File: config.mk
export PLATFORM = ihp-sg13g2
export DESIGN_NAME = intt_stream_ctrl
export DESIGN_NICKNAME = d
export VERILOG_FILES = /design/src/rtl/intt_stream_ctrl.sv
export SDC_FILE = /design/constraint.sdc
export NUM_CORES = 1
export LEC_CHECK = 0
export BUFFER_PORTS_ARGS = -buffer_cell sg13g2_buf_2
export CAP_MARGIN = 20
export CORE_UTILIZATION = 51
export CTS_BUF_LIST = sg13g2_buf_8
export CTS_CLUSTER_SIZE = 5
export DETAILED_ROUTE_END_ITERATION = 10
export PLACE_DENSITY = 0.9
export SLEW_MARGIN = 40
export SYNTH_ARGS = -nofsm -noshare
export SYNTH_HDL_FRONTEND = slang
export SYNTH_SLANG_ARGS = --single-unit
File: constraint.sdc
create_clock -name clk -period 1.2 [get_ports clk]
set_clock_uncertainty 0.15 [all_clocks]
set_input_delay 0.12 -clock clk [delete_from_list [all_inputs] [get_ports clk]]
set_output_delay 0.12 -clock clk [all_outputs]
set_load 0.02 [all_outputs]
File: src/rtl/intt_stream_ctrl.sv
// -----------------------------------------------------------------------------
// intt_stream_ctrl
//
// Streaming sequencer that sits around the combinational intt core. It
// collects one frame of D coefficients from a valid/ready input stream and
// packs them into a registered core input bus. The bus is held stable for LAT
// cycles so the core can settle. The core output is then captured into a
// result buffer and streamed back out, one coefficient per beat. Only one
// frame is in flight at a time.
//
// Parameters
//   N    coefficient width in bits
//   D    coefficients per frame (power of 2, >= 2)
//   LAT  settle cycles allowed for the core before capture (>= 1)
//
// Ports
//   clk        in   1     clock, rising edge
//   rst        in   1     synchronous reset, active-high
//   in_valid   in   1     in_data holds a coefficient
//   in_ready   out  1     controller can accept a coefficient (LOAD only)
//   in_data    in   N     input coefficient, frame order 0..D-1
//   core_an    out  N*D   registered core input, slot i at [N*(i+1)-1:N*i]
//   core_a     in   N*D   core output, same packing
//   out_valid  out  1     out_data holds a result (UNLOAD only)
//   out_ready  in   1     downstream accepts out_data
//   out_data   out  N     result coefficient, order 0..D-1
//   out_last   out  1     marks the beat carrying index D-1
//   busy       out  1     high while waiting on the core or unloading
//
// Every output is decoded from registered state, so there is no
// combinational path from any input to any output.
// -----------------------------------------------------------------------------
module intt_stream_ctrl #(
  parameter int N   = 9,
  parameter int D   = 8,
  parameter int LAT = 2
) (
  input  logic           clk,
  input  logic           rst,
  input  logic           in_valid,
  output logic           in_ready,
  input  logic [N-1:0]   in_data,
  output logic [N*D-1:0] core_an,
  input  logic [N*D-1:0] core_a,
  output logic           out_valid,
  input  logic           out_ready,
  output logic [N-1:0]   out_data,
  output logic           out_last,
  output logic           busy
);

  localparam int IDX_W  = $clog2(D);
  localparam int WCNT_W = $clog2(LAT + 1);

  localparam logic [IDX_W-1:0]  IDX_LAST  = IDX_W'(D - 1);
  localparam logic [WCNT_W-1:0] WAIT_LAST = WCNT_W'(LAT - 1);

  typedef enum logic [1:0] {
    S_LOAD   = 2'd0,
    S_WAIT   = 2'd1,
    S_UNLOAD = 2'd2
  } state_t;

  state_t              state_q,   state_d;
  logic [IDX_W-1:0]    idx_q,     idx_d;
  logic [WCNT_W-1:0]   wait_q,    wait_d;
  logic [N*D-1:0]      core_an_q, core_an_d;
  logic [N*D-1:0]      res_q,     res_d;

  // Next-state logic. The same index register walks the input slots during
  // LOAD and the result slots during UNLOAD; it is cleared on each exit.
  always_comb begin
    state_d   = state_q;
    idx_d     = idx_q;
    wait_d    = wait_q;
    core_an_d = core_an_q;
    res_d     = res_q;

    case (state_q)
      S_LOAD: begin
        if (in_valid) begin
          core_an_d[idx_q*N +: N] = in_data;
          if (idx_q == IDX_LAST) begin
            idx_d   = '0;
            wait_d  = '0;
            state_d = S_WAIT;
          end else begin
            idx_d = idx_q + 1'b1;
          end
        end
      end

      S_WAIT: begin
        // The counter tops out at LAT, which its width always holds, and it
        // is cleared again before the next WAIT.
        wait_d = wait_q + 1'b1;
        if (wait_q == WAIT_LAST) begin
          res_d   = core_a;
          state_d = S_UNLOAD;
        end
      end

      S_UNLOAD: begin
        if (out_ready) begin
          if (idx_q == IDX_LAST) begin
            idx_d   = '0;
            state_d = S_LOAD;
          end else begin
            idx_d = idx_q + 1'b1;
          end
        end
      end

      default: begin
        state_d = S_LOAD;
        idx_d   = '0;
        wait_d  = '0;
      end
    endcase
  end

  // State and data registers. Reset also clears the core input bus and the
  // result buffer, so a partially loaded frame leaves nothing behind.
  always_ff @(posedge clk) begin
    if (rst) begin
      state_q   <= S_LOAD;
      idx_q     <= '0;
      wait_q    <= '0;
      core_an_q <= '0;
      res_q     <= '0;
    end else begin
      state_q   <= state_d;
      idx_q     <= idx_d;
      wait_q    <= wait_d;
      core_an_q <= core_an_d;
      res_q     <= res_d;
    end
  end

  // Output decode from registered state only.
  always_comb begin
    in_ready  = (state_q == S_LOAD);
    out_valid = (state_q == S_UNLOAD);
    busy      = (state_q == S_WAIT) || (state_q == S_UNLOAD);
    out_last  = (state_q == S_UNLOAD) && (idx_q == IDX_LAST);
    out_data  = '0;
    if (state_q == S_UNLOAD) begin
      out_data = res_q[idx_q*N +: N];
    end
  end

  assign core_an = core_an_q;

endmodule

==> results of run 1 <==
kinds of logic (layout without fill, tap and decap cells):
logic type	count (synthesis)	count (layout)	synth area share, %
multiplexers	18	18	3.79
AND/OR/NAND/NOR	355	355	20.9
XOR/XNOR	1	1	0.109
AO/OA/AOI/OAI	184	184	14.4
other	1	151	0.0543
flip-flops	151	151	55.4
buffers and inverters	81	502	5.45
worst paths after layout:
kind | end | slack, ns | cells past startpoint
min | core_an[49] | 0.15 | 2
min reg2reg | core_an[49] | 0.15 | 2
max | out_data[4] | -0.44 | 7
max reg2reg | core_an[50] | -0.23 | 11
area by class of cell:
class                      instances  share of cell area, %
sequential                       151                   33.6
multi-input combinational        558                   29.1
timing repair buffer             430                   26.5
clock buffer                      49                   5.24
tie                              151                   4.97
inverter                          14                  0.395
clock inverter                     9                  0.222
per-layer routing:
metal	wire length [µm]	global-route usage (%)	up-vias
Metal5	72	0	-
Metal2	23900	39.2	4017
Metal3	18000	18.9	788
Metal1	-	-	3755
Metal4	8320	5.02	24
worst reg2reg max path: cells and delay by family (launching register included):
family / cells / stage delay, ns
flops: 1 / 0.19
compound gates: 1 / 0.08
simple gates: 3 / 0.31
buf+inv: 7 / 0.59
flip-flops by register name, summed over array words and instances (netlist names):
register  cells
state_q       2
idx_q         3
core_an      72
wait_q        2
res_q        72
placed cells by master (no fill, tap or decap), drive strengths merged:
| cell type | netlist | routed |
|---|---|---|
| inv | 14 | 23 |
| dlygate4sd3 | 0 | 84 |
| nor4 | 4 | 4 |
| nand4 | 5 | 5 |
| or2 | 2 | 2 |
| tiehi | 1 | 151 |
| dfrbpq | 151 | 151 |
| mux4 | 9 | 9 |
| xor2 | 1 | 1 |
| mux2 | 9 | 9 |
| nand2b | 25 | 25 |
| nor3 | 7 | 7 |
| nor2 | 12 | 12 |
| and2 | 3 | 3 |
| buf | 67 | 395 |
| a21oi | 158 | 158 |
| a221oi | 3 | 3 |
| nor2b | 4 | 4 |
| a22oi | 18 | 18 |
| nand2 | 287 | 287 |
| a21o | 1 | 1 |
| nand3 | 6 | 6 |
| o21ai | 4 | 4 |
power breakdown:
group	total, mW	switching, mW	internal [mW]
clock	4.88	1.86	3.01
sequential	6.90	0.0204	6.88
combinational	0.975	0.495	0.480
total	12.8	2.38	10.4
timing repair:
action / 4_1_cts / 5_1_grt
gates cloned: 0 / 0
endpoints found under the hold margin: 147 / 0
gates resized for setup: 165 / 251
pin swaps: 37 / 81
endpoints found under the setup margin: 150 / 161
hold buffers: 84 / 0
setup buffers: 29 / 25
==> results.toml, run 1 <==
[status]
status = "complete, but fails checks"
failed_checks = "fanout limit, setup timing"

[pwr]
power_density_nw_per_um2 = 579
ir_worst_vdd_uv = 15300
p_leak_nw = 481
power_mw = 12.8

[layout]
seq_area_um2 = 7410
n_antenna_cell = 0
multi_input_comb_area_um2 = 6400
postLayoutCellArea_um2 = 22000
drive_gt1_share_pct = 49.0
nets = 1440
area_growth_pct = 65.0
fin_util_pct = 86.1
finalNonFillerCells = 1362
nFillCells = 681

[global_route]
grt_max_degree = 17
grt.overflow.total = 0
antenna_found_initial = 0
grt_use_total_pct = 15.0
grt_pass1_vias = 8182
grt_pass1_wl_um = 64400

[timing]
worst_slew_pin_slew_ns = 0.287
period_share_pct = 136
drv_fanout = 1
setup_tns_ns = -24.32
hold_viol = 0
rsz0062_at_grt = "yes"
worst_slack_ns = -0.437
slew_headroom_pct = 88.6
fin_hold_ws_ns = 0.151
period_minus_slack_ns = 1.64
slew_violations = 0
setup_violations = 160
max_clock_freq_mhz = 611

[detailed_routing]
dr.pass1.iters = 5
totalWireLength_um = 50300
routedWlPerCell_um = 36.9
first_iter_violations = 1073
post-route-drc-count = 0
num_vias = 8584
viasPerCell = 6.30
drtAntennaViolNets = 0

[min_path]
worstHoldStart = "core_an[49]"
hp-class = "reg -> reg"

[yosys]
yosys-top-cells-area = "dfrbpq_1 (55%), nand2_1 (16%), a21oi_1 (8.3%)"
ys_seq_area_share_pct = 55.4
syn_area_um2 = 13400
synth.top_cell.area_share_pct = 55.4
ys_ff_latch = 151
syn_inst = 791
synth_most_common_cell = "nand2_1"
yosysTopAreaCell = "dfrbpq_1"
synth_flop_cell = "dfrbpq_1"
synth_common_cells = "nand2_1 (286), dfrbpq_1 (151), a21oi_1 (122)"
synth_cell_types = 31
yosys_warnings = 1
synth.avg_cell_area_um2 = 16.9

[critical_path]
slowest_delay_ns = 0.19
worstPathMaxFanout = 5
path_buf_inv = 3
cp-startpoint = "state_q[0]"
r2r-start = "state_q[0]"
crit_chain = "nand2b_1, buf_8, nor2_2, buf_8, a22oi_1, a22oi_1, buf_2"
cp.required_ns = 0.93
crit_path_start_kind = "flip-flop"
critPathTopFamily = "buffers and inverters"
critPathKind = "reg -> out"
cp_data_arrival_time_ns = 1.37
crit_path_end_kind = "primary output"
critical-path-slowest-cell = "dfrbpq_2"

[floorplan]
rows = 42
ios = 170
taps = 0
die_w_um = 197
die_h_um = 197
die_area_um2 = 38700
start_util_pct = 52.2
core-area_um2 = 25600

[clock_tree]
cts.htree.levels = 5
cts-root-buf = "buf_8"
clk_pin_slew_worst_paths_ns = 0.03
cts.sinks = 151
cts_tree = "done"
numCtsBuffers = 49
clock_latency_ns = 0.31
clk_path_buf_depth = 3

[placed_design]
place_ws_ns = -0.112
placed_cell_area_um2 = 16800
io_buffers = 169
globalplace.congestion = 0.573
dp_hpwl_um = 23900
dp_cells = 1172

[run]
cap_viol_max_count = 0
Note: power is estimated with default switching activity, not from simulation.
==> run 2: changes to the inputs <==
--- a/config.mk
+++ b/config.mk
@@ -7,10 +7,12 @@
 export LEC_CHECK = 0
 export BUFFER_PORTS_ARGS = -buffer_cell sg13g2_buf_2
 export CAP_MARGIN = 20
+export CORE_ASPECT_RATIO = 0.5
 export CORE_UTILIZATION = 51
 export CTS_BUF_LIST = sg13g2_buf_8
 export CTS_CLUSTER_SIZE = 5
 export DETAILED_ROUTE_END_ITERATION = 10
+export GPL_ROUTABILITY_DRIVEN = 0
 export PLACE_DENSITY = 0.9
 export SLEW_MARGIN = 40
 export SYNTH_ARGS = -nofsm -noshare
==> run 2 against run 1 <==
The run still ends with fanout limit, setup timing unresolved; sequential power about the same; sequential cell count unchanged; register-to-register slack worse by 0.08 ns; final cell count down 1.8%; wire length up 7.6%; design area up 0.56%; via count up 6.4%; clock power up 1%; combinational power up 4%; die area up 1.8%; global-route usage down 1.5 points; core utilization up 2.4 points.
==> results.toml, run 2 (synthesis gave the netlist of run 1 again) <==
[status]
status = "complete, but fails checks"
failed_checks = "fanout limit, setup timing"

[pwr]
p_int_mw = 10.4
p_leak_nw = 469
power_density_nw_per_um2 = 581
power_mw = 12.9
p_comb_share_pct = 7.8
sw_frac_of_total_pct = 19.4
p_clk_share_pct = 38.4
ir_worst_vdd_uv = 9440
pwr-share-seq_pct = 53.7
p_sw_mw = 2.50

[floorplan]
rows = 29
taps = 0
core-area_um2 = 25000
start_util_pct = 53.3
die_h_um = 149
die_w_um = 264
die_area_um2 = 39400
ios = 170

[critical_path]
reg2reg_depth = 9
cp_data_arrival_time_ns = 1.41
crit_path_end_kind = "primary output"
crit_path_frequent_cell = "a22oi_1"
r2r-start = "state_q[0]"
path_buf_inv = 1
slowest_delay_ns = 0.29
critPathKind = "reg -> out"
rr_endpoint = "res_q[3]"
crit_chain = "nand2b_1, nor2_2, a22oi_1, a22oi_1, buf_2"
critical-path-slowest-cell = "dfrbpq_2"
worstPathMaxFanout = 7
cp.required_ns = 0.93
critPathTopFamily = "simple AND/OR/NAND/NOR gates"
crit_path_start_kind = "flip-flop"
rrSetupSlack_ns = -0.31

[clock_tree]
cts.sinks = 151
cts.htree.levels = 5
numCtsBuffers = 49
clk_pin_slew_worst_paths_ns = 0.04
clock_latency_ns = 0.31
clk_path_buf_depth = 3
cts-root-buf = "buf_8"
cts_tree = "done"

[layout]
mostFrequentLayoutCells = "buf_2 (191), nand2_2 (184), tiehi (151)"
postLayoutCellArea_um2 = 22200
area_growth_pct = 65.9
nets = 1415
final_common_cell = "buf_2"
n_antenna_cell = 0
drive_gt1_share_pct = 50.2

[detailed_routing]
post-route-drc-count = 0
totalWireLength_um = 54100
viasPerCell = 6.83
routedWlPerCell_um = 40.5
dr.pass1.iters = 5
drtAntennaViolNets = 0
num_vias = 9134
first_iter_violations = 1312

[timing]
slew_headroom_pct = 88.9
setup_violations = 164
setup_tns_ns = -36.10
worst_slew_pin_slew_ns = 0.279
worst_slack_ns = -0.485
period_minus_slack_ns = 1.68
max_clock_freq_mhz = 594
period_share_pct = 140
drv_fanout = 1
hold_viol = 0
rsz0062_at_grt = "yes"
slew_violations = 0

[global_route]
grt_pass1_wl_um = 60400
grt_use_total_pct = 13.6
antenna_found_initial = 0
grt.overflow.total = 0
grt_max_degree = 17
grt_pass1_vias = 7942

[placed_design]
place_ws_ns = -0.108
io_buffers = 169
placed_cell_area_um2 = 16500
dp_hpwl_um = 24700

[min_path]
hp-class = "in -> reg"
min_to = "idx_q[1]"
hold_depth = 5
worstHoldStart = "in_valid"

[run]
cap_viol_max_count = 0
-- run 2: cell types whose count changed in the layout (fill, tap and decap cells not counted), sizes merged --
cell  change
buf      -25
-- run 2: through the flow --
step | hold WS [ns] | cells | util [%]
2_1_floorplan | 0.0758 | 941 | -
3_3_place_gp | 0.132 | 1151 | 65.9
3_5_place_dp | 0.140 | 1152 | 65.9
4_1_cts | 0.0408 | 1308 | 78.0
5_1_grt | 0.110 | 1337 | 88.5
6_report | 0.123 | 1337 | 88.5
-- run 2: worst max path at each step --
stage | to | cells after the start | startpoint | slack (ns)
3_3_place_gp | out_data[0] | 5 | state_q[0] | -0.02
6_report | out_data[6] | 5 | idx_q[0] | -0.48
3_5_place_dp | state_q[1] | 4 | idx_q[0] | -0.11
4_1_cts | out_data[1] | 6 | idx_q[0] | -0.25
2_1_floorplan | core_an[17] | 7 | state_q[0] | 0.02
5_1_grt | out_data[7] | 5 | idx_q[0] | -0.51
-- run 2: per-layer routing --
layer / part of all wire [%] / wire [µm] / track usage, % / up-vias
Metal2: 46 / 24700 / 36.9 / 4402
Metal1: - / - / - / 3696
Metal5: 0.36 / 196 / 0 / -
Metal4: 18 / 9590 / 4.52 / 46
Metal3: 36 / 19600 / 16.0 / 990
-- run 2: worst register-to-register path, stage delays in order, from the launching register on --
cell	delay, ns
dfrbpq_2	0.20
buf_2	0.09
buf_8	0.08
buf_1	0.08
nand2b_2	0.09
nor2_2	0.15
buf_8	0.15
buf_2	0.14
nand2_1	0.11
a21oi_2	0.11
-- run 2: area by class of cell --
cell class | instances | area [µm²]
Inverter | 14 | 92.5
Tie cell | 151 | 1100
Clock buffer | 49 | 1160
Multi-Input combinational cell | 558 | 6470
Timing Repair Buffer | 405 | 5890
Fill cell | 518 | 2880
Sequential cell | 151 | 7410
Clock inverter | 9 | 49.0
-- run 2: repair_timing --
item / in CTS / in global routing
resized for setup: 75 / 379
endpoints found under the hold margin: 147 / 0
gates cloned: 0 / 0
setup buffers: 15 / 31
pin swaps: 22 / 148
setup endpoints to repair: 76 / 161
hold buffers: 84 / 0
-- run 2: power groups by stage --
| stage | registers (mW) | logic, mW | clock network (mW) |
|---|---|---|---|
| after floorplan | 6.98 | 0.318 | 0 |
| after global placement | 6.96 | 0.579 | 0 |
| after detailed placement | 6.97 | 0.593 | 0 |
| after CTS | 6.91 | 0.806 | 4.65 |
| after global routing | 6.92 | 1.04 | 5.12 |
| final | 6.92 | 1.01 | 4.94 |
==> run 3: changes to the inputs <==
--- a/config.mk
+++ b/config.mk
@@ -8,12 +8,13 @@
 export BUFFER_PORTS_ARGS = -buffer_cell sg13g2_buf_2
 export CAP_MARGIN = 20
 export CORE_ASPECT_RATIO = 0.5
-export CORE_UTILIZATION = 51
-export CTS_BUF_LIST = sg13g2_buf_8
+export CORE_UTILIZATION = 50
+export CTS_BUF_LIST = sg13g2_buf_16
 export CTS_CLUSTER_SIZE = 5
 export DETAILED_ROUTE_END_ITERATION = 10
 export GPL_ROUTABILITY_DRIVEN = 0
-export PLACE_DENSITY = 0.9
+export PLACE_DENSITY = 0.88
+export RECOVER_POWER = 50
 export SLEW_MARGIN = 40
 export SYNTH_ARGS = -nofsm -noshare
 export SYNTH_HDL_FRONTEND = slang
==> run 3 against run 2 <==
The flow still finishes with violations (fanout limit, setup timing); power rose by 27%; setup slack better by 0.055 ns; non-clock buffer count is 34 higher; global-route usage grew 3.3 points; combinational power about the same; wire length rose by 14%; first-iteration DRC count up 21%; register-to-register slack got worse by 0.03 ns; core utilization increased by 1.2 points; fmax rose by 3.3%; sequential power about the same; sequential cell count did not move.
==> results.toml, run 3 (synthesis gave the netlist of run 1 again) <==
[min_path]
hp-class = "in -> reg"

[critical_path]
path_buf_inv = 3
worstPathMaxFanout = 7
cp_data_arrival_time_ns = 1.36
cp.required_ns = 0.93
crit_chain = "buf_2, nand2b_2, nor2_2, buf_2, a22oi_1, a22oi_1, buf_2"
rrSetupSlack_ns = -0.34
crit_path_start_kind = "flip-flop"
crit_path_end_kind = "primary output"
critPathKind = "reg -> out"
critPathTopFamily = "buffers and inverters"
crit_path_frequent_cell = "buf_2"
critical-path-slowest-cell = "dfrbpq_2"
slowest_delay_ns = 0.23

[floorplan]
die_area_um2 = 40100
die_h_um = 151
start_util_pct = 51.1
ios = 170
taps = 0
die_w_um = 266
core-area_um2 = 26100
rows = 30

[placed_design]
dp_hpwl_um = 24900
io_buffers = 169
dp_cells = 1158

[layout]
finalNonFillerCells = 1371
n_antenna_cell = 0
nets = 1449
mostFrequentLayoutCells = "nand2_2 (187), buf_2 (159), tiehi (151)"
area_growth_pct = 75.4
nFillCells = 533
drive_gt1_share_pct = 47.4
fin_util_pct = 89.6
final_common_cell = "nand2_2"

[status]
failed_checks = "fanout limit, setup timing"
status = "complete, but fails checks"

[global_route]
grt_use_total_pct = 16.8
antenna_found_initial = 0
grt.overflow.total = 0
grt_pass1_vias = 8871
grt_max_degree = 17
grt_pass1_wl_um = 74100

[clock_tree]
cts-root-buf = "buf_16"
clk_pin_slew_worst_paths_ns = 0.02
clk_path_buf_depth = 3
clock_latency_ns = 0.29
cts_tree = "done"
numCtsBuffers = 49
cts.sinks = 151
cts.htree.levels = 5

[timing]
slew_violations = 0
worst_slack_ns = -0.430
hold_viol = 0
slew_headroom_pct = 87.5
worst_slew_pin_slew_ns = 0.313
period_minus_slack_ns = 1.63
period_share_pct = 136
drv_fanout = 1
setup_violations = 164
max_clock_freq_mhz = 613
fin_hold_ws_ns = 0.0909
rsz0062_at_grt = "yes"

[pwr]
p_clk_share_pct = 51.4
p_int_mw = 13.3
p_sw_mw = 3.09
power_density_nw_per_um2 = 700
p_comb_share_pct = 6.3
sw_frac_of_total_pct = 18.9
p_leak_nw = 487
ir_worst_vdd_uv = 20500
pwr-share-seq_pct = 42.3

[detailed_routing]
routedWlPerCell_um = 44.9
drtAntennaViolNets = 0
num_vias = 9695
post-route-drc-count = 0
first_iter_violations = 1588
totalWireLength_um = 61600
viasPerCell = 7.07
dr.pass1.iters = 8

[run]
cap_viol_max_count = 0
-- run 3: final timing paths --
| check | startpoint | endpoint | cells after the start |
|---|---|---|---|
| worst max register to register | state_q[0] | core_an[35] | 11 |
| worst min-delay path | out_ready | idx_q[2] | 4 |
| worst min register to register | core_an[34] | core_an[34] | 2 |
| worst max-delay path | idx_q[0] | out_data[3] | 7 |
-- run 3: power groups by stage --
| stage | sequential (mW) | clock, mW | combinational, mW |
|---|---|---|---|
| finish | 6.93 | 8.42 | 1.04 |
| global route | 6.93 | 8.61 | 1.07 |
| CTS | 6.92 | 8.08 | 0.834 |
| detailed placement | 6.96 | 0 | 0.583 |
| global placement | 6.96 | 0 | 0.572 |
| floorplan | 6.98 | 0 | 0.318 |
-- run 3: tightest hold or removal path, stage by stage --
cell and delay (ns):
buf_2 0.10, o21ai_1 0.11, nand3_1 0.09, a21oi_2 0.07
-- run 3: stage by stage --
stage,area [µm²],setup TNS (ns),setup slack [ns],power [mW]
floorplan,14400,0,0.0173,7.30
global placement,16600,-1.65,-0.0615,7.53
detailed placement,16600,-7.95,-0.261,7.55
CTS,22200,-20.17,-0.294,15.8
global route,23400,-45.22,-0.490,16.6
finish,23400,-42.91,-0.430,16.4
-- run 3: final cells by class --
| cell class | count | area, µm² | area share (%) |
|---|---|---|---|
| Timing Repair Buffer | 439 | 6110 | 26.1 |
| Inverter | 14 | 83.5 | 0.356 |
| Tie cell | 151 | 1100 | 4.68 |
| Sequential cell | 151 | 7400 | 31.6 |
| Clock buffer | 49 | 2220 | 9.49 |
| Multi-Input combinational cell | 558 | 6460 | 27.6 |
| Clock inverter | 9 | 49.0 | 0.209 |
-- run 3: layer usage --
layer	vias to the layer above	track usage, %	share of wire (%)	wire (µm)
Metal3	1270	20.8	37	22600
Metal5	-	0	0.73	452
Metal1	3764	-	-	-
Metal2	4580	43.7	43	26600
Metal4	81	6.35	19	11900
-- run 3: repair_timing --
item                       CTS  global route
setup endpoints to repair  148           164
hold buffers                82             0
pin swaps                   90            65
resized for setup          276           187
setup buffers               51            35
hold endpoints to repair   143             0
